Note: the PDK is modified. The flow below ran on IHP SG13G2 with a modified .lib file, in which the cells' delays, pin capacitances and power were randomly rescaled. The results are therefore not those of the original IHP SG13G2. The other PDK files (.lef, .gds, wire RC) are unchanged.

--- config.mk ---
export PLATFORM = ihp-sg13g2
export DESIGN_NAME = seg7_scan_display
export DESIGN_NICKNAME = d
export VERILOG_FILES = /design/src/rtl/seg7_scan_display.sv
export SDC_FILE = /design/constraint.sdc
export NUM_CORES = 1
export LEC_CHECK = 0
export BUFFER_PORTS_ARGS = -buffer_cell sg13g2_buf_2
export CORE_UTILIZATION = 60
export DETAILED_ROUTE_END_ITERATION = 6
export GPL_TIMING_DRIVEN = 0
export LIB_FILES = /design/modified/sg13g2_stdcell_typ_1p20V_25C.lib
export PLACE_DENSITY = 0.88
export SLEW_MARGIN = 25
export SYNTH_ARGS = -nofsm -noshare
export SYNTH_HDL_FRONTEND = slang
export SYNTH_SLANG_ARGS = --single-unit
--- constraint.sdc ---
create_clock -name clk -period 1.4 [get_ports clk]
set_clock_uncertainty 0.15 [all_clocks]
set_input_delay 0.07 -clock clk [delete_from_list [all_inputs] [get_ports clk]]
set_output_delay 0.07 -clock clk [all_outputs]
set_load 0.01 [all_outputs]
--- src/rtl/seg7_scan_display.sv ---
// Multiplexed common-anode 7-segment driver for a 16-bit value, shown in decimal
// (sequential double-dabble) or hex, with optional leading-zero blanking.
module seg7_scan_display #(
  parameter int CLK_DIV_BITS = 17,
  parameter int DIGITS       = 8
) (
  input  logic              clk,
  input  logic              rst,
  input  logic [15:0]       value,
  input  logic              load,
  input  logic              hex_mode,
  input  logic              blank_lz,
  output logic              busy,
  output logic [DIGITS-1:0] digit_sel,
  output logic [7:0]        seg
);

  localparam int IDX_W = $clog2(DIGITS);

  typedef enum logic [1:0] {
    IDLE,
    SHIFT,
    COMMIT
  } state_t;

  state_t            state;
  logic [3:0]        bit_cnt;
  logic [15:0]       bin;
  logic [19:0]       bcd;
  logic [19:0]       bcd_adj;
  logic              conv_hex;

  logic [4:0][3:0]   disp_buf;
  logic              disp_hex;

  logic [CLK_DIV_BITS-1:0] div;
  logic [IDX_W-1:0]        index;

  logic [3:0]        cur_digit;
  logic              cur_shown;
  logic              cur_zero_up;
  logic [7:0]        seg_next;

  function automatic logic [7:0] decode(input logic [3:0] d);
    case (d)
      4'h0: decode = 8'hC0;
      4'h1: decode = 8'hF9;
      4'h2: decode = 8'hA4;
      4'h3: decode = 8'hB0;
      4'h4: decode = 8'h99;
      4'h5: decode = 8'h92;
      4'h6: decode = 8'h82;
      4'h7: decode = 8'hF8;
      4'h8: decode = 8'h80;
      4'h9: decode = 8'h90;
      4'hA: decode = 8'h88;
      4'hB: decode = 8'h83;
      4'hC: decode = 8'hC6;
      4'hD: decode = 8'hA1;
      4'hE: decode = 8'h86;
      default: decode = 8'h8E;
    endcase
  endfunction

  // Double-dabble correction: every BCD nibble of 5 or more gets +3 before the shift.
  always_comb begin
    bcd_adj = bcd;
    for (int n = 0; n < 5; n++) begin
      if (bcd[4*n +: 4] >= 4'd5) bcd_adj[4*n +: 4] = bcd[4*n +: 4] + 4'd3;
    end
  end

  // NOTE: non-blocking assignments throughout, so each SHIFT edge reads the previous bcd/bin.
  always_ff @(posedge clk or posedge rst) begin
    if (rst) begin
      state    <= IDLE;
      busy     <= 1'b0;
      bit_cnt  <= 4'd0;
      bin      <= 16'd0;
      bcd      <= 20'd0;
      conv_hex <= 1'b0;
      disp_buf <= '0;
      disp_hex <= 1'b0;
    end else begin
      unique case (state)
        IDLE: begin
          if (load) begin
            bin      <= value;
            conv_hex <= hex_mode;
            bcd      <= 20'd0;
            bit_cnt  <= 4'd0;
            busy     <= 1'b1;
            state    <= hex_mode ? COMMIT : SHIFT;
          end
        end
        SHIFT: begin
          bcd     <= {bcd_adj[18:0], bin[15]};
          bin     <= {bin[14:0], 1'b0};
          bit_cnt <= bit_cnt + 4'd1;
          if (bit_cnt == 4'd15) state <= COMMIT;
        end
        COMMIT: begin
          // The only place the display buffer changes, so the scan never sees partial results.
          disp_buf <= conv_hex ? {4'h0, bin} : bcd;
          disp_hex <= conv_hex;
          busy     <= 1'b0;
          state    <= IDLE;
        end
        default: state <= IDLE;
      endcase
    end
  end

  // NOTE: every always_comb output gets a default first, which rules out latches.
  always_comb begin
    cur_digit   = 4'd0;
    cur_shown   = 1'b0;
    cur_zero_up = 1'b1;
    for (int i = 0; i < 5; i++) begin
      if (index == IDX_W'(i)) begin
        cur_digit = disp_buf[i];
        cur_shown = (i < 4) || !disp_hex;
      end
      if (IDX_W'(i) >= index && disp_buf[i] != 4'd0) cur_zero_up = 1'b0;
    end
    if (!cur_shown || (blank_lz && index != '0 && cur_zero_up)) seg_next = 8'hFF;
    else                                                          seg_next = decode(cur_digit);
  end

  always_ff @(posedge clk or posedge rst) begin
    if (rst) begin
      div       <= '0;
      index     <= '0;
      digit_sel <= '1;
      seg       <= 8'hFF;
    end else begin
      div <= div + 1'b1;
      if (&div) index <= (index == IDX_W'(DIGITS - 1)) ? '0 : index + 1'b1;
      digit_sel <= ~(DIGITS'(1) << index);
      seg       <= seg_next;
    end
  end

endmodule

--- ihp-sg13g2_excerpts/config.mk ---
# Excerpt of ihp-sg13g2/config.mk
# The design's config.mk overrides what is set with ?=.
export DONT_USE_CELLS += \
sg13g2_lgcp_1 \
sg13g2_sighold \
sg13g2_slgcp_1 \
sg13g2_dfrbp_2
export IO_PLACER_V ?= Metal2
export IO_PLACER_H ?= Metal3
export CORE_MARGIN ?= 17.5
export PLACE_DENSITY ?= 0.65
export MIN_ROUTING_LAYER    ?= Metal2
export MAX_ROUTING_LAYER    ?= Metal5
--- ihp-sg13g2_excerpts/tech.lef ---
# Excerpt of ihp-sg13g2/lef/sg13g2_tech.lef
LAYER Metal2
  TYPE ROUTING ;
  DIRECTION VERTICAL ;
  PITCH 0.48 ;
  WIDTH 0.20 ;
END Metal2
LAYER Metal3
  TYPE ROUTING ;
  DIRECTION HORIZONTAL ;
  PITCH 0.42 ;
  WIDTH 0.20 ;
END Metal3
LAYER Metal4
  TYPE ROUTING ;
  DIRECTION VERTICAL ;
  PITCH 0.48 ;
  WIDTH 0.20 ;
END Metal4
LAYER Metal5
  TYPE ROUTING ;
  DIRECTION HORIZONTAL ;
  PITCH 0.42 ;
  WIDTH 0.20 ;
END Metal5
# Excerpt of ihp-sg13g2/lef/sg13g2_stdcell.lef
SITE CoreSite
  CLASS CORE ;
  SIZE 0.48 BY 3.78 ;
END CoreSite
--- ihp-sg13g2_excerpts/setRC.tcl ---
# Excerpt of ihp-sg13g2/setRC.tcl
# Resistance in kohm and capacitance in pF, per um of wire. Final timing uses extracted values instead.
set_layer_rc -layer Metal2 -resistance 2.53519E-03 -capacitance 1.69121E-04
set_layer_rc -layer Metal3 -resistance 1.54329E-03 -capacitance 1.82832E-04
set_layer_rc -layer Metal4 -resistance 6.31424E-04 -capacitance 1.66454E-04
set_layer_rc -layer Metal5 -resistance 6.84051E-04 -capacitance 8.57431E-05
set_wire_rc -signal -resistance 2.07259E-03 -capacitance 1.73072E-04
set_wire_rc -clock -resistance 2.48603E-03 -capacitance 1.44812E-04
--- ihp-sg13g2_excerpts/modified/cells.lib ---
/* modified .lib: these are not the original PDK's values */
/* An excerpt, not the whole library; the values are the modified ones that the flow read. Cells:
   for some kinds of gate, the type with the most instances after synthesis of run 1. It also covers
   part of the worst setup path after synthesis of run 1. Some of that path's arcs have their delay
   table, with only the index points near the path's slews and loads. Where several tables fit an
   arc's edges, the slowest sets its delay; tables that set no delay on this path are left out. The
   other tables are samples, cut to their first index points. Other cells, attributes and tables are
   omitted. */
/* /design/modified/sg13g2_stdcell_typ_1p20V_25C.lib (modified) */
library (sg13g2_stdcell_typ_1p20V_25C) {
  delay_model : table_lookup;
  capacitive_load_unit (1,pf);
  leakage_power_unit : "1pW";
  time_unit : "1ns";
  voltage_unit : "1V";
  input_threshold_pct_fall : 50;
  input_threshold_pct_rise : 50;
  nom_voltage : 1.2;
  output_threshold_pct_fall : 50;
  output_threshold_pct_rise : 50;
  slew_lower_threshold_pct_fall : 20;
  slew_lower_threshold_pct_rise : 20;
  slew_upper_threshold_pct_fall : 80;
  slew_upper_threshold_pct_rise : 80;
  power_lut_template (POWER_7x7ds1) {
    variable_1 : input_transition_time;
    variable_2 : total_output_net_capacitance;
  }
  lu_table_template (TIMING_DELAY_7x7ds1) {
    variable_1 : input_net_transition;
    variable_2 : total_output_net_capacitance;
  }
  power_lut_template (passive_POWER_7x1ds1) {
    variable_1 : input_transition_time;
  }
  cell (sg13g2_a21oi_1) {
    area : 9.072;
    cell_leakage_power : 186.598;
    pin (Y) {
      direction : "output";
      function : "!((A1*A2)+B1)";
      timing () {
        related_pin : "A1";
        timing_sense : negative_unate;
        timing_type : combinational;
        cell_rise (TIMING_DELAY_7x7ds1) {
          index_1 ("0.0186, 0.0966, 0.174");
          index_2 ("0.001, 0.0234");
          values ( \
            "0.0356518, 0.135814", \
            "0.0552123, 0.160483", \
            "0.0659198, 0.181224" \
          );
        }
      }
      internal_power () {
        related_pin : "B1";
        rise_power (POWER_7x7ds1) {
          index_1 ("0.0186, 0.0966, 0.174");
          index_2 ("0.001, 0.0234");
          values ( \
            "0.00220478, 0.00264468", \
            "0.00214634, 0.00240001", \
            "0.00229774, 0.00232475" \
          );
        }
      }
    }
    pin (A1) {
      direction : "input";
      capacitance : 0.0037674;
      rise_capacitance : 0.0037324;
      fall_capacitance : 0.0038024;
    }
    pin (A2) {
      direction : "input";
      capacitance : 0.00381186;
      rise_capacitance : 0.00386977;
      fall_capacitance : 0.00375395;
    }
    pin (B1) {
      direction : "input";
      capacitance : 0.00359786;
      rise_capacitance : 0.003686;
      fall_capacitance : 0.00350974;
    }
  }
  cell (sg13g2_and2_1) {
    area : 9.072;
    cell_leakage_power : 275.22;
    pin (X) {
      direction : "output";
      function : "(A*B)";
    }
    pin (A) {
      direction : "input";
      capacitance : 0.0021866;
      rise_capacitance : 0.00218816;
      fall_capacitance : 0.00218504;
    }
    pin (B) {
      direction : "input";
      capacitance : 0.00218106;
      rise_capacitance : 0.00222697;
      fall_capacitance : 0.00213516;
    }
  }
  cell (sg13g2_and3_2) {
    area : 12.7008;
    pin (X) {
      direction : "output";
      function : "(A*B*C)";
      timing () {
        related_pin : "C";
        timing_sense : positive_unate;
        timing_type : combinational;
        cell_rise (TIMING_DELAY_7x7ds1) {
          index_1 ("0.0186, 0.0966");
          index_2 ("0.001, 0.0468, 0.078");
          values ( \
            "0.0725064, 0.124074, 0.150281", \
            "0.0899191, 0.141648, 0.168065" \
          );
        }
      }
    }
    pin (A) {
      direction : "input";
      capacitance : 0.00219684;
      rise_capacitance : 0.00219363;
      fall_capacitance : 0.00220004;
    }
    pin (B) {
      direction : "input";
      capacitance : 0.00217061;
      rise_capacitance : 0.00221091;
      fall_capacitance : 0.0021303;
    }
    pin (C) {
      direction : "input";
      capacitance : 0.00217394;
      rise_capacitance : 0.00222393;
      fall_capacitance : 0.00212396;
    }
  }
  cell (sg13g2_buf_1) {
    area : 7.2576;
    cell_leakage_power : 175.404;
    pin (X) {
      direction : "output";
      function : "A";
    }
    pin (A) {
      direction : "input";
      capacitance : 0.00278397;
      rise_capacitance : 0.00282006;
      fall_capacitance : 0.00274788;
    }
  }
  cell (sg13g2_buf_8) {
    area : 23.5872;
    pin (X) {
      direction : "output";
      function : "A";
      timing () {
        related_pin : "A";
        timing_sense : positive_unate;
        timing_type : combinational;
        cell_rise (TIMING_DELAY_7x7ds1) {
          index_1 ("0.0186, 0.0966");
          index_2 ("0.001, 0.1872");
          values ( \
            "0.0525182, 0.120988", \
            "0.0880578, 0.157633" \
          );
        }
      }
    }
    pin (A) {
      direction : "input";
      capacitance : 0.0105359;
      rise_capacitance : 0.0107119;
      fall_capacitance : 0.0103599;
    }
  }
  cell (sg13g2_dfrbpq_1) {
    area : 48.9888;
    cell_leakage_power : 653.46;
    pin (Q) {
      direction : "output";
      function : "IQ";
      timing () {
        related_pin : "CLK";
        timing_sense : non_unate;
        timing_type : rising_edge;
        cell_rise (TIMING_DELAY_7x7ds1) {
          index_1 ("0.0186, 0.0966");
          index_2 ("0.001, 0.0234, 0.039");
          values ( \
            "0.107855, 0.152874, 0.182762", \
            "0.133779, 0.179194, 0.209162" \
          );
        }
      }
    }
    pin (CLK) {
      direction : "input";
      capacitance : 0.00238192;
      rise_capacitance : 0.00255364;
      fall_capacitance : 0.00218159;
      internal_power () {
        rise_power (passive_POWER_7x1ds1) {
          index_1 ("0.0186, 0.0966");
          values ( \
            "0.0160179, 0.0154577" \
          );
        }
      }
    }
    pin (D) {
      direction : "input";
      capacitance : 0.00122087;
      rise_capacitance : 0.0012122;
      fall_capacitance : 0.00122956;
    }
    pin (RESET_B) {
      direction : "input";
      capacitance : 0.00437453;
      rise_capacitance : 0.00438307;
      fall_capacitance : 0.00436741;
    }
    ff (IQ,IQN) {
      clear : "RESET_B'";
      clocked_on : "CLK";
      next_state : "D";
    }
  }
  cell (sg13g2_inv_1) {
    area : 5.4432;
    cell_leakage_power : 69.3035;
    pin (Y) {
      direction : "output";
      function : "!(A)";
      timing () {
        related_pin : "A";
        timing_sense : negative_unate;
        timing_type : combinational;
        cell_rise (TIMING_DELAY_7x7ds1) {
          index_1 ("0.0186, 0.0966");
          index_2 ("0.001, 0.0234");
          values ( \
            "0.0115162, 0.0475423", \
            "0.0223067, 0.0713322" \
          );
        }
      }
    }
    pin (A) {
      direction : "input";
      capacitance : 0.00263805;
      rise_capacitance : 0.00268566;
      fall_capacitance : 0.00259045;
    }
  }
  cell (sg13g2_mux2_1) {
    area : 18.144;
    cell_leakage_power : 261.119;
    pin (X) {
      direction : "output";
      function : "(!S*A0)+(S*A1)";
      timing () {
        related_pin : "A0";
        timing_sense : positive_unate;
        timing_type : combinational;
        cell_rise (TIMING_DELAY_7x7ds1) {
          index_1 ("0.0186, 0.0966, 0.174");
          index_2 ("0.001, 0.0234, 0.039");
          values ( \
            "0.0466575, 0.0883638, 0.114579", \
            "0.0676308, 0.109534, 0.135806", \
            "0.081903, 0.124333, 0.15069" \
          );
        }
      }
    }
    pin (A0) {
      direction : "input";
      capacitance : 0.00241908;
      rise_capacitance : 0.00245602;
      fall_capacitance : 0.00238213;
    }
    pin (A1) {
      direction : "input";
      capacitance : 0.00250961;
      rise_capacitance : 0.0025464;
      fall_capacitance : 0.00247282;
    }
    pin (S) {
      direction : "input";
      capacitance : 0.00439377;
      rise_capacitance : 0.00443403;
      fall_capacitance : 0.00435351;
    }
  }
  cell (sg13g2_nand2_1) {
    area : 7.2576;
    cell_leakage_power : 102.369;
    pin (Y) {
      direction : "output";
      function : "!(A*B)";
    }
    pin (A) {
      direction : "input";
      capacitance : 0.0031168;
      rise_capacitance : 0.00316185;
      fall_capacitance : 0.00307176;
    }
    pin (B) {
      direction : "input";
      capacitance : 0.00321637;
      rise_capacitance : 0.00334371;
      fall_capacitance : 0.00308902;
    }
  }
  cell (sg13g2_nand4_1) {
    area : 10.8864;
    pin (Y) {
      direction : "output";
      function : "!(A*B*C*D)";
      timing () {
        related_pin : "D";
        timing_sense : negative_unate;
        timing_type : combinational;
        cell_fall (TIMING_DELAY_7x7ds1) {
          index_1 ("0.0186, 0.0966");
          index_2 ("0.001, 0.0234");
          values ( \
            "0.0564103, 0.177405", \
            "0.0739799, 0.19719" \
          );
        }
      }
    }
    pin (A) {
      direction : "input";
      capacitance : 0.00310071;
      rise_capacitance : 0.00313467;
      fall_capacitance : 0.00306675;
    }
    pin (B) {
      direction : "input";
      capacitance : 0.00325117;
      rise_capacitance : 0.00335554;
      fall_capacitance : 0.00314679;
    }
    pin (C) {
      direction : "input";
      capacitance : 0.0032714;
      rise_capacitance : 0.00338949;
      fall_capacitance : 0.0031533;
    }
    pin (D) {
      direction : "input";
      capacitance : 0.00323929;
      rise_capacitance : 0.00337097;
      fall_capacitance : 0.00310761;
    }
  }
  cell (sg13g2_nor2_1) {
    area : 7.2576;
    cell_leakage_power : 117.751;
    pin (Y) {
      direction : "output";
      function : "!(A+B)";
    }
    pin (A) {
      direction : "input";
      capacitance : 0.00282783;
      rise_capacitance : 0.00280133;
      fall_capacitance : 0.00285434;
    }
    pin (B) {
      direction : "input";
      capacitance : 0.00271473;
      rise_capacitance : 0.00278328;
      fall_capacitance : 0.00264617;
    }
  }
  cell (sg13g2_nor3_2) {
    area : 16.3296;
    pin (Y) {
      direction : "output";
      function : "!(A+B+C)";
      timing () {
        related_pin : "B";
        timing_sense : negative_unate;
        timing_type : combinational;
        cell_rise (TIMING_DELAY_7x7ds1) {
          index_1 ("0.0966, 0.174, 0.3294");
          index_2 ("0.001, 0.0468");
          values ( \
            "0.0651478, 0.217896", \
            "0.0757776, 0.237013", \
            "0.0889264, 0.273513" \
          );
        }
      }
    }
    pin (A) {
      direction : "input";
      capacitance : 0.00535651;
      rise_capacitance : 0.00529534;
      fall_capacitance : 0.00541769;
    }
    pin (B) {
      direction : "input";
      capacitance : 0.00534917;
      rise_capacitance : 0.00534764;
      fall_capacitance : 0.0053507;
    }
    pin (C) {
      direction : "input";
      capacitance : 0.00518182;
      rise_capacitance : 0.00534113;
      fall_capacitance : 0.0050225;
    }
  }
  cell (sg13g2_o21ai_1) {
    area : 9.072;
    cell_leakage_power : 138.038;
    pin (Y) {
      direction : "output";
      function : "!((A1+A2)*B1)";
      timing () {
        related_pin : "A1";
        timing_sense : negative_unate;
        timing_type : combinational;
        cell_rise (TIMING_DELAY_7x7ds1) {
          index_1 ("0.0186, 0.0966");
          index_2 ("0.001, 0.0234, 0.039");
          values ( \
            "0.0441154, 0.147594, 0.218449", \
            "0.0629299, 0.168981, 0.240024" \
          );
        }
      }
      internal_power () {
        related_pin : "B1";
        rise_power (POWER_7x7ds1) {
          index_1 ("0.0186, 0.0966, 0.174");
          index_2 ("0.001, 0.0234, 0.039");
          values ( \
            "0.00182971, 0.00238457, 0.00237633", \
            "0.00166401, 0.00212956, 0.00217166", \
            "0.00182421, 0.00197327, 0.00212059" \
          );
        }
      }
    }
    pin (A1) {
      direction : "input";
      capacitance : 0.00337155;
      rise_capacitance : 0.00346418;
      fall_capacitance : 0.00327892;
    }
    pin (A2) {
      direction : "input";
      capacitance : 0.0033406;
      rise_capacitance : 0.00352754;
      fall_capacitance : 0.00315366;
    }
    pin (B1) {
      direction : "input";
      capacitance : 0.00320963;
      rise_capacitance : 0.00329962;
      fall_capacitance : 0.00311964;
    }
  }
  cell (sg13g2_or2_1) {
    area : 9.072;
    cell_leakage_power : 149.363;
    pin (X) {
      direction : "output";
      function : "(A+B)";
      timing () {
        related_pin : "A";
        timing_sense : positive_unate;
        timing_type : combinational;
        cell_rise (TIMING_DELAY_7x7ds1) {
          index_1 ("0.0186, 0.0966");
          index_2 ("0.001, 0.0234");
          values ( \
            "0.0332564, 0.0721812", \
            "0.0551829, 0.0944165" \
          );
        }
      }
    }
    pin (A) {
      direction : "input";
      capacitance : 0.00288844;
      rise_capacitance : 0.00287738;
      fall_capacitance : 0.00289948;
    }
    pin (B) {
      direction : "input";
      capacitance : 0.00268763;
      rise_capacitance : 0.00274828;
      fall_capacitance : 0.00262697;
    }
  }
  cell (sg13g2_tiehi) {
    area : 7.2576;
    cell_leakage_power : 69.6793;
    pin (L_HI) {
      direction : "output";
      function : "1";
    }
  }
  cell (sg13g2_xnor2_1) {
    area : 14.5152;
    cell_leakage_power : 183.081;
    pin (Y) {
      direction : "output";
      function : "!(A^B)";
    }
    pin (A) {
      direction : "input";
      capacitance : 0.0053407;
      rise_capacitance : 0.00537223;
      fall_capacitance : 0.00530917;
    }
    pin (B) {
      direction : "input";
      capacitance : 0.00483389;
      rise_capacitance : 0.00485413;
      fall_capacitance : 0.00481366;
    }
  }
  cell (sg13g2_xor2_1) {
    area : 14.5152;
    pin (X) {
      direction : "output";
      function : "(A^B)";
      timing () {
        related_pin : "B";
        timing_sense : positive_unate;
        timing_type : combinational;
        when : "!A";
        cell_rise (TIMING_DELAY_7x7ds1) {
          index_1 ("0.0186, 0.0966");
          index_2 ("0.001, 0.0234");
          values ( \
            "0.06363, 0.172845", \
            "0.0902496, 0.201311" \
          );
        }
      }
    }
    pin (A) {
      direction : "input";
      capacitance : 0.00545801;
      rise_capacitance : 0.00552297;
      fall_capacitance : 0.00539304;
    }
    pin (B) {
      direction : "input";
      capacitance : 0.00487883;
      rise_capacitance : 0.00495593;
      fall_capacitance : 0.00480173;
    }
  }
}
The following results are with the modified .lib, not the original.
# [Word-level counts from Yosys, hierarchy flattened]
# Memory sizes are Yosys's and may differ from the RTL's.
# Index checks and enable logic that the tools add are counted.
[totals] regBits=101 latchBits=0 ramBits=0 mem_bits_ro=112 inputBits=21 output_inout_bits=17 word_cells=107 mem_count=1
[memory_table] memory="(no name shown)" depth=16 width=7 read_ports=1 rd_clocked_by_memory_dff=0 write_ports=0 line="45" rtl="case (d)"
[classes] addsub=8 multipliers=0 div_mod_pow=0 n_lt_le_gt_ge=10 n_eq_ne=10 shifts=1 n_mux=35 n_bitwise=1 reduce_logical=25
[op_table] operator="20-bit 2-to-1 mux" n=2
[op_table] operator="4-bit 2-to-1 mux" n=10
[op_table] operator="20-bit one-hot mux with 2 select lines" n=1
[op_table] operator="16-bit one-hot mux with 2 select lines" n=1
[op_table] operator="4-bit by 3-bit >= comparator with 1-bit output (second input constant)" n=5
[op_table] operator="4-bit nonzero test" n=5
[op_table] operator="17-bit by 1-bit adder with 17-bit output (second input constant)" n=1
[op_table] operator="17-bit AND reduction" n=1
[op_table] operator="4-bit by 2-bit adder with 4-bit output (second input constant)" n=4
[op_table] operator="16-bit 2-to-1 mux" n=1
[op_table] operator="1-bit 2-to-1 mux" n=11
[op_table] operator="8-bit 2-to-1 mux" n=1
[op_table] operator="8-bit NOT" n=1
[op_table] operator="4-bit one-hot mux with 2 select lines" n=1
[op_table] operator="2-bit AND reduction" n=4
[op_table] operator="1-bit by 3-bit << shifter with 8-bit output (first input constant)" n=1
[op_table] operator="1-bit logical AND" n=7
[op_table] operator="3-bit by 2-bit == test with 1-bit output (second input constant)" n=2
[op_table] operator="3-bit == test (second input constant)" n=2
[op_table] operator="1-bit by 3-bit >= comparator with 1-bit output (first input constant)" n=2
[op_table] operator="2-bit by 3-bit >= comparator with 1-bit output (first input constant)" n=2
[op_table] operator="2-bit 2-to-1 mux" n=3
[op_table] operator="3-bit 2-to-1 mux" n=2
[op_table] operator="4-bit by 1-bit adder with 4-bit output (second input constant)" n=1
[op_table] operator="other kinds (16)" n=19

# [Depth between registers and ports, before layout]
# Gate-level depths: netlist of run 1.
[logic_depth] word_depth=10 mapped_depth=9 depth_no_buf=6

# [Worst setup path before layout of run 1]
# No wires, ideal clock.
[synth_path] path_kind="flip-flop to flip-flop" from="register div[1]" to="register div[14]" setup_ps=83 arrival_time_ps=789 required_ps=1167 setup_slack_ps=378 stages_incl_launch_ff=8 n_path_buf=1 period_less_slack_ps=1022 cell_sequence="dfrbpq_1 > and4_2 > and3_2 > and3_2 > buf_8 > nand4_1 > nor3_2 > xor2_1"
[synth_via] elab_chain_cells=1
[synth_lines] element="from (decl)" line="36" rtl="logic [CLK_DIV_BITS-1:0] div;"
[synth_lines] element="from (signal assigned)" line="137" rtl="div <= div + 1'b1;"
[synth_lines] element="17-bit by 1-bit adder with 17-bit output" line="137"
# No other way between the ends.
# A chain may end at the register's enable or synchronous reset.

# [Use of the excerpt's cells after synthesis of run 1]
[synth_cell_usage] lib_cell="dfrbpq_1" n=100 area_um2=4898.9
[synth_cell_usage] lib_cell="a21oi_1" n=63 area_um2=571.5
[synth_cell_usage] lib_cell="nor2_1" n=53 area_um2=384.7
[synth_cell_usage] lib_cell="nand2_1" n=52 area_um2=377.4
[synth_cell_usage] lib_cell="o21ai_1" n=47 area_um2=426.4
[synth_cell_usage] lib_cell="inv_1" n=28 area_um2=152.4
[synth_cell_usage] lib_cell="buf_1" n=18 area_um2=130.6
[synth_cell_usage] lib_cell="mux2_1" n=16 area_um2=290.3
[synth_cell_usage] lib_cell="xnor2_1" n=12 area_um2=174.2
[synth_cell_usage] lib_cell="xor2_1" n=12 area_um2=174.2
[synth_cell_usage] lib_cell="and2_1" n=11 area_um2=99.8
[synth_cell_usage] lib_cell="or2_1" n=5 area_um2=45.4
[synth_cell_usage] lib_cell="buf_8" n=4 area_um2=94.3
[synth_cell_usage] lib_cell="nand4_1" n=3 area_um2=32.7
[synth_cell_usage] lib_cell="and3_2" n=2 area_um2=25.4
[synth_cell_usage] lib_cell="nor3_2" n=1 area_um2=16.3
[synth_cell_usage] lib_cell="tiehi" n=1 area_um2=7.3
[synth_cell_usage] lib_cell="other types (14)" n=124 area_um2=1237.0
[synth_cell_usage] lib_cell="total" n=552 area_um2=9138.8

# [Worst setup path after synthesis of run 1, arc by arc]
# No wires, ideal clock.
[synth_launch] path_kind="flip-flop to flip-flop" launch_clock_arrival_ns=0.0000
[synth_arcs] lib_cell="dfrbpq_1" pins="CLK -> Q" edge_in_out="rise -> rise" input_transition_ns=0.0000 output_load_pF=0.0138 cell_delay_ns=0.1274 out_arrival_ns=0.1274
[synth_arcs] lib_cell="and4_2" pins="B -> X" edge_in_out="rise -> rise" input_transition_ns=0.0458 output_load_pF=0.0105 cell_delay_ns=0.1087 out_arrival_ns=0.2361
[synth_arcs] lib_cell="and3_2" pins="C -> X" edge_in_out="rise -> rise" input_transition_ns=0.0329 output_load_pF=0.0105 cell_delay_ns=0.0864 out_arrival_ns=0.3225
[synth_arcs] lib_cell="and3_2" pins="C -> X" edge_in_out="rise -> rise" input_transition_ns=0.0280 output_load_pF=0.0107 cell_delay_ns=0.0856 out_arrival_ns=0.4081
[synth_arcs] lib_cell="buf_8" pins="A -> X" edge_in_out="rise -> rise" input_transition_ns=0.0283 output_load_pF=0.0172 cell_delay_ns=0.0629 out_arrival_ns=0.4710
[synth_arcs] lib_cell="nand4_1" pins="D -> Y" edge_in_out="rise -> fall" input_transition_ns=0.0213 output_load_pF=0.0185 cell_delay_ns=0.1517 out_arrival_ns=0.6227
[synth_arcs] lib_cell="nor3_2" pins="B -> Y" edge_in_out="fall -> rise" input_transition_ns=0.1595 output_load_pF=0.0050 cell_delay_ns=0.0876 out_arrival_ns=0.7102
[synth_arcs] lib_cell="xor2_1" pins="B -> X" edge_in_out="rise -> rise" input_transition_ns=0.0605 output_load_pF=0.0012 cell_delay_ns=0.0790 out_arrival_ns=0.7892
[synth_capture] arrival_time_ns=0.7892 required_ns=1.1671 setup_slack_ns=0.3779

The following results are with the modified .lib, not the original.
==> qor.csv, run 1 <==
stage,metric,value,unit
outcome,status,finished with violations,
outcome,failing checks,fanout limit,
die,die footprint,25100,µm²
worst_setup_path,"Buf+Inv Stages, Crit Path",8,
timing,max-fanout violation count,1,
min_path,Hold Crit Start,div[0],
detailed_routing,Vias/cell,6.45,
synthesis,Post-synth top cells,"100 x dfrbpq_1, 63 x a21oi_1, 53 x nor2_1",
timing,Setup TNS Final,0,ns
timing,final hold slack,0.0404,ns
global_routing,global router's overall resource usage,0.0924,
synthesis,top cell type by total area after synthesis,dfrbpq_1,
timing,headroom to the max-slew limit,0.908,
final_layout,filler cell count,639,
die,Top-Level Pins,38,
global_routing,initial antenna violation count,0,
worst_setup_path,CP max FO,8,
detailed_routing,Metal2 wire length,8760,µm
global_routing,vias in the first global route,4287,
die,Initial Util,0.615,
final_layout,area taken by flip-flops and latches,4900,µm²
worst_setup_path,Most Frequent Cell on Critical Path,buf_1,
worst_setup_path,worst-path cell chain,dlygate4sd3_1 > buf_2 > inv_1 > buf_1 > buf_1 > buf_1 > buf_1 > buf_2,
worst_setup_path,r2r setup slk,0.09,ns
synthesis,Synth Cell Area,9140,µm²
timing,period utilization,0.946,
synthesis,simple logic cell fraction of the synthesized area,0.205,
cts,CTS tree,built,
worst_setup_path,startpoint types,input pin,
final_layout,multi-input combinational cell area,3690,µm²
synthesis,sequential area share after synthesis,0.536,
detailed_routing,DRC,0,
cts,total CTS buffers,17,
timing,Final Setup Violations,0,
detailed_routing,DR WL Metal3,7090,µm
die,Core Box Area,14900,µm²
worst_setup_path,CP Class,in2async,
die,Die Height,158,µm
detailed_routing,Routed Antenna Nets,0,
timing,final hold violation count,0,
worst_setup_path,CP Capture Type,asynchronous set/reset pin,
die,Tap Cells,0,
synthesis,xor-xnor portion of the synthesized cell area,0.0381,
worst_setup_path,Slowest cell on crit path,dlygate4sd3_1,
synthesis,"Primary FF master, synth",dfrbpq_1,
cts,clock tree buffer depth,2,
synthesis,synth top area cells,"dfrbpq_1 54%, a21oi_1 6.3%, o21ai_1 4.7%, nor2b_1 4.5%, nor2_1 4.2%",
detailed_routing,Avg WL per Cell,24.8,µm
global_routing,first-pass GRT wire length,27400,µm
detailed_routing,total number of vias,4429,
cts,H-Tree Depth,4,
synthesis,Avg Inst Size Synth,16.6,µm²
timing,Worst-Margin Slew,0.230,ns
pwr,Worst IR Drop VDD,19.0,mV
synthesis,post-synth top area share,0.536,
synthesis,distinct cell type count after synthesis,31,
min_path,Worst Hold Path EP,div[0],
global_routing,gr ovfl total,0,
min_path,hold depth,1,
worst_setup_path,crit-path leading delay family,buffers and inverters,
synthesis,largest family of logic cells by synthesized area,simple AND/OR/NAND/NOR gates,
pwr,LEAKAGE,0.433,µW
worst_setup_path,Reg2Reg Capture Point,seg[1],
timing,Slew Limit Fails,0,
cts,Root Buffer,buf_4,
detailed_routing,Metal4 Wirelength,1150,µm
detailed_routing,DR iter-0 viols,367,
placed_design,routability cong.,0.492,
final_layout,n_diodes,0,
global_routing,largest net degree at the start of global routing,17,
cts,clock latency on the worst-skew pair,0.34,ns
synthesis,post-synthesis compound-gate area fraction,0.129,
worst_setup_path,CP peak stage delay,0.34,ns
placed_design,Port Buffer Count,36,
placed_design,placed cell count,633,
timing,Tmin final,1.32,ns
timing,setup repair after global routing missed its margin,no,
worst_setup_path,Reg2Reg Depth,11,
min_path,hold crit path type,reg2reg,
pwr,total power,13100,µW
final_layout,Final Cell Area,10700,µm²
worst_setup_path,worst r2r src,index[1],
worst_setup_path,CP required,1.49,ns
pwr,PwrDens,1230,nW/µm²
final_layout,Area Growth Syn to Fin,16.7,%
synthesis,Synth Net Count,573,
worst_setup_path,Worst EP arrival,1.41,ns
die,Die X,158,µm
final_layout,nets@finish,698,
synthesis,yosys warns,1,
final_layout,"non-filler cells, final",687,
timing,fmax,755,MHz
detailed_routing,1st-pass router iterations,5,
synthesis,post-synthesis register bit count,100,
synthesis,Cells after Synth,552,
synthesis,most common cell in the synthesized netlist,dfrbpq_1,
placed_design,HPWL after DPL,12500,µm
cts,Clock Pin Slew Worst Setup and Hold Paths,0.03,ns
synthesis,mux contribution to synthesized area,0.0318,
run,Max-Cap Viols,0,
final_layout,share of layout cells above drive strength 1,0.127,
die,Std-Cell Rows,32,
cts,CTS Sinks,100,
detailed_routing,Detailed Route WL,17000,µm
placed_design,dpl cell area,9790,µm²
-- metal layers --
metal / vias up / track usage / part of all wire
Metal1: 2192 / - / -
Metal2: 2030 / 0.250 / 0.52
Metal3: 204 / 0.131 / 0.42
Metal4: 3 / 0.00430 / 0.067
Metal5: - / 0 / 0.00076
-- layout make-up --
| class | instances | area share |
|---|---|---|
| Sequential cell | 100 | 0.459 |
| Multi-Input combinational cell | 384 | 0.346 |
| Clock inverter | 12 | 0.00613 |
| Tie cell | 1 | 0.000681 |
| Clock buffer | 17 | 0.0368 |
| Inverter | 28 | 0.0143 |
| Timing Repair Buffer | 106 | 0.0999 |
| Buffer | 39 | 0.0368 |
-- how the worst max path moves through the flow --
| stage | cells after the start | endpoint | start |
|---|---|---|---|
| global route | 12 | seg[0] | index[1] |
| CTS | 8 | bin[8] | rst |
| floorplan | 1 | bcd[0] | rst |
| detailed placement | 11 | seg[1] | index[1] |
| global placement | 2 | div[1] | rst |
| finish | 8 | disp_buf[3] | rst |
-- flip-flops by register name, summed over array words and instances (netlist names), 2 cells and up --
signal	cells
digit_sel	8
bit_cnt	4
bcd	20
disp_buf	20
state	2
seg	7
div	17
bin	16
index	3
-- cell usage in the layout, fill, tap and decap left out, types with 3 or more instances in the layout --
master / instances
buf_8: 22
nand3b_1: 8
nand3_1: 12
buf_1: 59
xnor2_1: 12
buf_2: 57
inv_1: 40
nor2_1: 53
xor2_1: 12
nand2b_1: 7
or2_1: 5
nor3_1: 11
a221oi_1: 4
buf_4: 4
dlygate4sd3_1: 20
mux2_1: 16
a22oi_1: 10
a21oi_1: 63
nand2_1: 52
dfrbpq_1: 100
and2_1: 11
nor4_1: 5
nand4_1: 3
nor2b_1: 45
o21ai_1: 47
-- power breakdown --
part / switching (µW) / internal [µW]
Sequential: 517 / 7350
Clock: 688 / 1400
Combinational: 1510 / 1630
Total: 2710 / 10400
-- through the flow --
| step | util | setup slack [ns] |
|---|---|---|
| 5_1_grt | 0.717 | 0.00850 |
| 4_1_cts | 0.714 | 0.0178 |
| 6_report | 0.717 | 0.0752 |
| 2_1_floorplan | - | 0.247 |
| 3_3_place_gp | 0.637 | -0.106 |
| 3_5_place_dp | 0.659 | -0.243 |
-- kinds of logic after synthesis --
family                    after synthesis
AOI/OAI and AO/OA                     125
xor gates and xnor gates               24
buffers and inverters                  67
DFF                                   100
muxes                                  16
other                                   1
and+or+nand+nor                       219
-- timing repair --
item,CTS,global route
setup endpoints to repair,7,19
setup buffers,4,1
pin swaps,2,3
hold endpoints to repair,28,0
hold buffers,20,0
resized for setup,4,10
Note: power is estimated with default switching activity, not from simulation.
==> run 2, diff against run 1 <==
Clock period 1.4 ns to 1.56 ns, I/O delays scaled along.
The following results are with the modified .lib, not the original.
==> qor.csv, run 2 (same netlist as run 1, synthesis figures left out) <==
stage,metric,value,unit
die,Die X,158,µm
outcome,status,finished with violations,
final_layout,most frequent cells in the layout,"100 x dfrbpq_1, 63 x a21oi_1, 59 x buf_1, 53 x buf_2, 53 x nor2_1",
timing,Setup TNS Final,0,ns
cts,CTS Sinks,100,
final_layout,nets@finish,694,
run,Max-Cap Viols,0,
detailed_routing,total number of vias,4425,
final_layout,Area Growth Syn to Fin,16.1,%
pwr,PwrDens,1100,nW/µm²
worst_setup_path,startpoint types,register,
die,Top-Level Pins,38,
final_layout,filler cell count,647,
worst_setup_path,worst r2r src,state[1],
die,die footprint,25100,µm²
placed_design,dpl cell area,9790,µm²
timing,period utilization,0.952,
worst_setup_path,CP Class,reg2reg,
detailed_routing,Vias/cell,6.48,
cts,CTS tree,built,
worst_setup_path,CP required,1.67,ns
placed_design,HPWL after DPL,12500,µm
timing,fmax,673,MHz
timing,setup repair after global routing missed its margin,no,
final_layout,Largest regs,"bcd: 20 flops, disp_buf: 20 flops, div: 17 flops",
final_layout,share of layout cells above drive strength 1,0.120,
placed_design,routability cong.,0.492,
outcome,failing checks,fanout limit,
cts,total CTS buffers,17,
final_layout,Final Cell Area,10600,µm²
global_routing,initial antenna violation count,0,
timing,Final Setup Violations,0,
pwr,Worst IR Drop VDD,18.1,mV
final_layout,"most common cell after layout, fill and taps aside",dfrbpq_1,
die,Initial Util,0.615,
pwr,LEAKAGE,0.433,µW
timing,Worst-Margin Slew,0.225,ns
cts,clock latency on the worst-skew pair,0.34,ns
detailed_routing,Avg WL per Cell,24.9,µm
global_routing,first-pass GRT wire length,27400,µm
die,Std-Cell Rows,32,
detailed_routing,Detailed Route WL,17000,µm
cts,Root Buffer,buf_4,
worst_setup_path,CP Capture Type,register,
min_path,Hold Crit Start,div[0],
detailed_routing,Routed Antenna Nets,0,
detailed_routing,1st-pass router iterations,4,
cts,H-Tree Depth,4,
timing,max-fanout violation count,1,
timing,headroom to the max-slew limit,0.910,
die,Core Box Area,14900,µm²
cts,Clock Pin Slew Worst Setup and Hold Paths,0.03,ns
global_routing,gr ovfl total,0,
min_path,hold crit path type,reg2reg,
worst_setup_path,Worst Setup SP,state[1],
die,Tap Cells,0,
timing,Slew Limit Fails,0,
worst_setup_path,Worst EP arrival,1.59,ns
timing,final hold violation count,0,
final_layout,area taken by flip-flops and latches,4900,µm²
final_layout,n_diodes,0,
final_layout,multi-input combinational cell area,3690,µm²
detailed_routing,DR iter-0 viols,365,
placed_design,Port Buffer Count,36,
global_routing,vias in the first global route,4261,
global_routing,global router's overall resource usage,0.0925,
die,Die Height,158,µm
detailed_routing,DRC,0,
global_routing,largest net degree at the start of global routing,17,
worst_setup_path,CP max FO,8,
cts,clock tree buffer depth,2,
timing,Tmin final,1.49,ns
-- run 2: where the power goes --
part           internal [µW]  total (µW)  switching [µW]
Clock                   1260        1880             617
Sequential              6590        7060             462
Combinational           1410        2760            1340
-- run 2: final timing paths --
check | to | slack [ns] | cells past startpoint
worst max-delay path | bin[0] | 0.07 | 10
worst min-delay path | div[0] | 0.04 | 1
worst max register to register | bin[0] | 0.07 | 10
worst min register to register | div[0] | 0.04 | 1
max in group asynchronous | disp_buf[3] | 0.16 | 8
min in group asynchronous | bin[9] | 0.23 | 4
-- run 2: layout make-up --
type / instances / share of cell area
sequential: 100 / 0.462
multi-input combinational: 384 / 0.348
timing repair buffer: 102 / 0.0951
buffer: 39 / 0.0373
clock buffer: 17 / 0.0369
inverter: 28 / 0.0144
clock inverter: 12 / 0.00616
tie: 1 / 0.000684
-- run 2: timing repair --
item | 4_1_cts | 5_1_grt
gates resized for setup | 1 | 5
endpoints found under the hold margin | 28 | 0
setup buffers | 0 | 0
hold buffers | 21 | 0
cloned | 0 | 0
setup endpoints to repair | 6 | 8
pin swaps | 1 | 1
-- run 2: stage by stage --
stage / utilization / instances / power, µW / hold slack [ns] / setup WS (ns)
floorplan: - / 552 / 8860 / -0.00247 / 0.399
global placement: 0.637 / 588 / 9390 / 0.0314 / 0.0464
detailed placement: 0.659 / 633 / 9690 / 0.0359 / -0.0832
CTS: 0.713 / 683 / 11600 / 0.0426 / 0.00565
global route: 0.714 / 683 / 12100 / 0.0468 / 0.00470
finish: 0.714 / 683 / 11700 / 0.0404 / 0.0742
-- run 2: worst max-delay path, stage by stage, from the launching register on --
cell	delay (ns)
dfrbpq_1	0.12
buf_2	0.11
nor2b_1	0.04
buf_1	0.10
nor2_1	0.09
buf_4	0.14
buf_1	0.11
buf_2	0.14
nand2_1	0.05
o21ai_1	0.02
dlygate4sd3_1	0.34
-- run 2: per-layer routing --
layer | global-route usage | vias up | routed length, µm
Metal4 | 0.00430 | 6 | 1170
Metal3 | 0.131 | 204 | 7050
Metal5 | 0 | - | 62
Metal2 | 0.250 | 2036 | 8710
Metal1 | - | 2179 | -
==> run 3, diff against run 2 <==
Settings changed: CORE_MARGIN from default to 30, PLACE_DENSITY 0.88 to default, PLACE_DENSITY_LB_ADDON from default to 0.15.
The following results are with the modified .lib, not the original.
==> qor.csv, run 3 (same netlist as run 1, synthesis figures left out) <==
stage,metric,value,unit
outcome,status,finished with violations,
outcome,failing checks,fanout limit,
worst_setup_path,startpoint types,register,
pwr,PwrDens,1100,nW/µm²
die,die footprint,33600,µm²
global_routing,busiest layer in global routing,Metal2,
timing,Worst-Margin Slew,0.215,ns
die,Die Height,183,µm
worst_setup_path,worst r2r src,index[1],
die,Tap Cells,0,
detailed_routing,Detailed Route WL,17300,µm
worst_setup_path,"Buf+Inv Stages, Crit Path",6,
detailed_routing,Metal4 Wirelength,683,µm
final_layout,share of layout cells above drive strength 1,0.117,
detailed_routing,1st-pass router iterations,4,
global_routing,vias in the first global route,4201,
cts,CTS tree,built,
placed_design,placed cell count,632,
min_path,hold crit path type,reg2reg,
timing,Tmin final,1.48,ns
pwr,sw frac,0.204,
run,Max-Cap Viols,0,
global_routing,GRT Metal4 Usage,0,
global_routing,first-pass GRT wire length,27300,µm
final_layout,multi-input combinational cell area,3690,µm²
final_layout,nets@finish,694,
pwr,sw power,2380,µW
cts,total CTS buffers,17,
worst_setup_path,Worst Setup SP,index[1],
worst_setup_path,CP required,1.66,ns
pwr,LEAKAGE,0.432,µW
worst_setup_path,CP Capture Type,register,
final_layout,"non-filler cells, final",683,
worst_setup_path,CP peak stage delay,0.18,ns
die,Die X,183,µm
detailed_routing,Metal2 wire length,9270,µm
global_routing,initial antenna violation count,0,
timing,fmax,675,MHz
global_routing,largest net degree at the start of global routing,17,
timing,setup repair after global routing missed its margin,no,
die,Std-Cell Rows,32,
worst_setup_path,CP max FO,8,
die,Top-Level Pins,38,
pwr,Clk pwr share,0.161,
pwr,Seq pwr share,0.605,
cts,H-Tree Depth,4,
final_layout,n_diodes,0,
final_layout,most frequent cells in the layout,"100 x dfrbpq_1, 63 x a21oi_1, 61 x buf_1, 53 x buf_2, 53 x nor2_1",
worst_setup_path,worst-path cell chain,buf_8 > buf_2 > buf_8 > buf_2 > nor2b_1 > a221oi_1 > buf_4 > buf_1 > nand3b_1 > a21oi_1 > nor3_1,
cts,Root Buffer,buf_4,
timing,period utilization,0.950,
worst_setup_path,crit-path leading delay family,buffers and inverters,
final_layout,Area Growth Syn to Fin,15.9,%
worst_setup_path,CP Class,reg2reg,
final_layout,area taken by flip-flops and latches,4900,µm²
cts,Clock Pin Slew Worst Setup and Hold Paths,0.03,ns
cts,clock latency on the worst-skew pair,0.34,ns
worst_setup_path,Worst EP arrival,1.58,ns
timing,Slew Limit Fails,0,
detailed_routing,Vias/cell,6.19,
placed_design,HPWL after DPL,13200,µm
global_routing,Metal2 Use GR,0.181,
detailed_routing,DRC,0,
timing,final hold violation count,0,
timing,max-fanout violation count,1,
detailed_routing,Avg WL per Cell,25.3,µm
pwr,combinational share of power,0.234,
final_layout,"most common cell after layout, fill and taps aside",dfrbpq_1,
timing,Final Setup Violations,0,
detailed_routing,total number of vias,4231,
detailed_routing,DR iter-0 viols,249,
cts,clock tree buffer depth,2,
pwr,total power,11600,µW
detailed_routing,DR WL Metal3,7300,µm
placed_design,Port Buffer Count,36,
timing,headroom to the max-slew limit,0.914,
placed_design,routability cong.,0.508,
die,Core Box Area,14900,µm²
global_routing,gr ovfl total,0,
die,Initial Util,0.615,
pwr,Worst IR Drop VDD,13.4,mV
pwr,Int Pwr,9260,µW
global_routing,global router's overall resource usage,0.0695,
min_path,Hold Crit Start,div[0],
final_layout,filler cell count,664,
cts,CTS Sinks,100,
final_layout,Largest regs,"bcd: 20 flops, disp_buf: 20 flops, div: 17 flops",
global_routing,Metal3 Use GR,0.106,
detailed_routing,Routed Antenna Nets,0,
worst_setup_path,Slowest cell on crit path,a221oi_1,
## run 3: power by group through the flow
stage	sequential, µW	combinational (µW)	clock (µW)
6_report	7040	2720	1870
5_1_grt	7110	2950	2000
4_1_cts	7040	2690	1900
3_5_place_dp	7090	2620	0
3_3_place_gp	7080	2350	0
2_1_floorplan	6930	1920	0
## run 3: layout make-up
type / instances / area share
sequential: 100 / 0.462
buffer: 39 / 0.0368
timing repair buffer: 102 / 0.0943
inverter: 28 / 0.0144
multi-input combinational: 384 / 0.348
clock inverter: 12 / 0.00616
clock buffer: 17 / 0.0370
tie: 1 / 0.000685
## run 3: final timing paths
check	cells after the start	endpoint	slack, ns
max	11	seg[6]	0.08
min	1	div[0]	0.04
max reg2reg	11	seg[6]	0.08
min reg2reg	1	div[0]	0.04
max in group asynchronous	7	bcd[16]	0.42
min in group asynchronous	5	div[9]	0.35
## run 3: layer usage
| layer | share of wire | up-vias |
|---|---|---|
| Metal5 | 0 | - |
| Metal4 | 0.040 | 0 |
| Metal3 | 0.42 | 137 |
| Metal2 | 0.54 | 1918 |
| Metal1 | - | 2176 |
## run 3: per-stage QoR
stage               area, µm²  utilization  setup slack (ns)  setup TNS, ns  hold WS, ns
floorplan                9140            -             0.399              0     -0.00247
global placement         9470        0.637            0.0303              0       0.0357
detailed placement       9790        0.658           -0.0599         -0.206       0.0389
CTS                     10600        0.713            0.0531              0       0.0455
global route            10600        0.713            0.0145              0       0.0496
finish                  10600        0.713            0.0776              0       0.0424
## run 3: repair_timing
action / in CTS / in global routing
hold buffers: 21 / 0
gates resized for setup: 1 / 1
endpoints found under the hold margin: 28 / 0
cloned: 0 / 0
setup buffers: 1 / 0
pin swaps: 1 / 0
endpoints found under the setup margin: 5 / 5
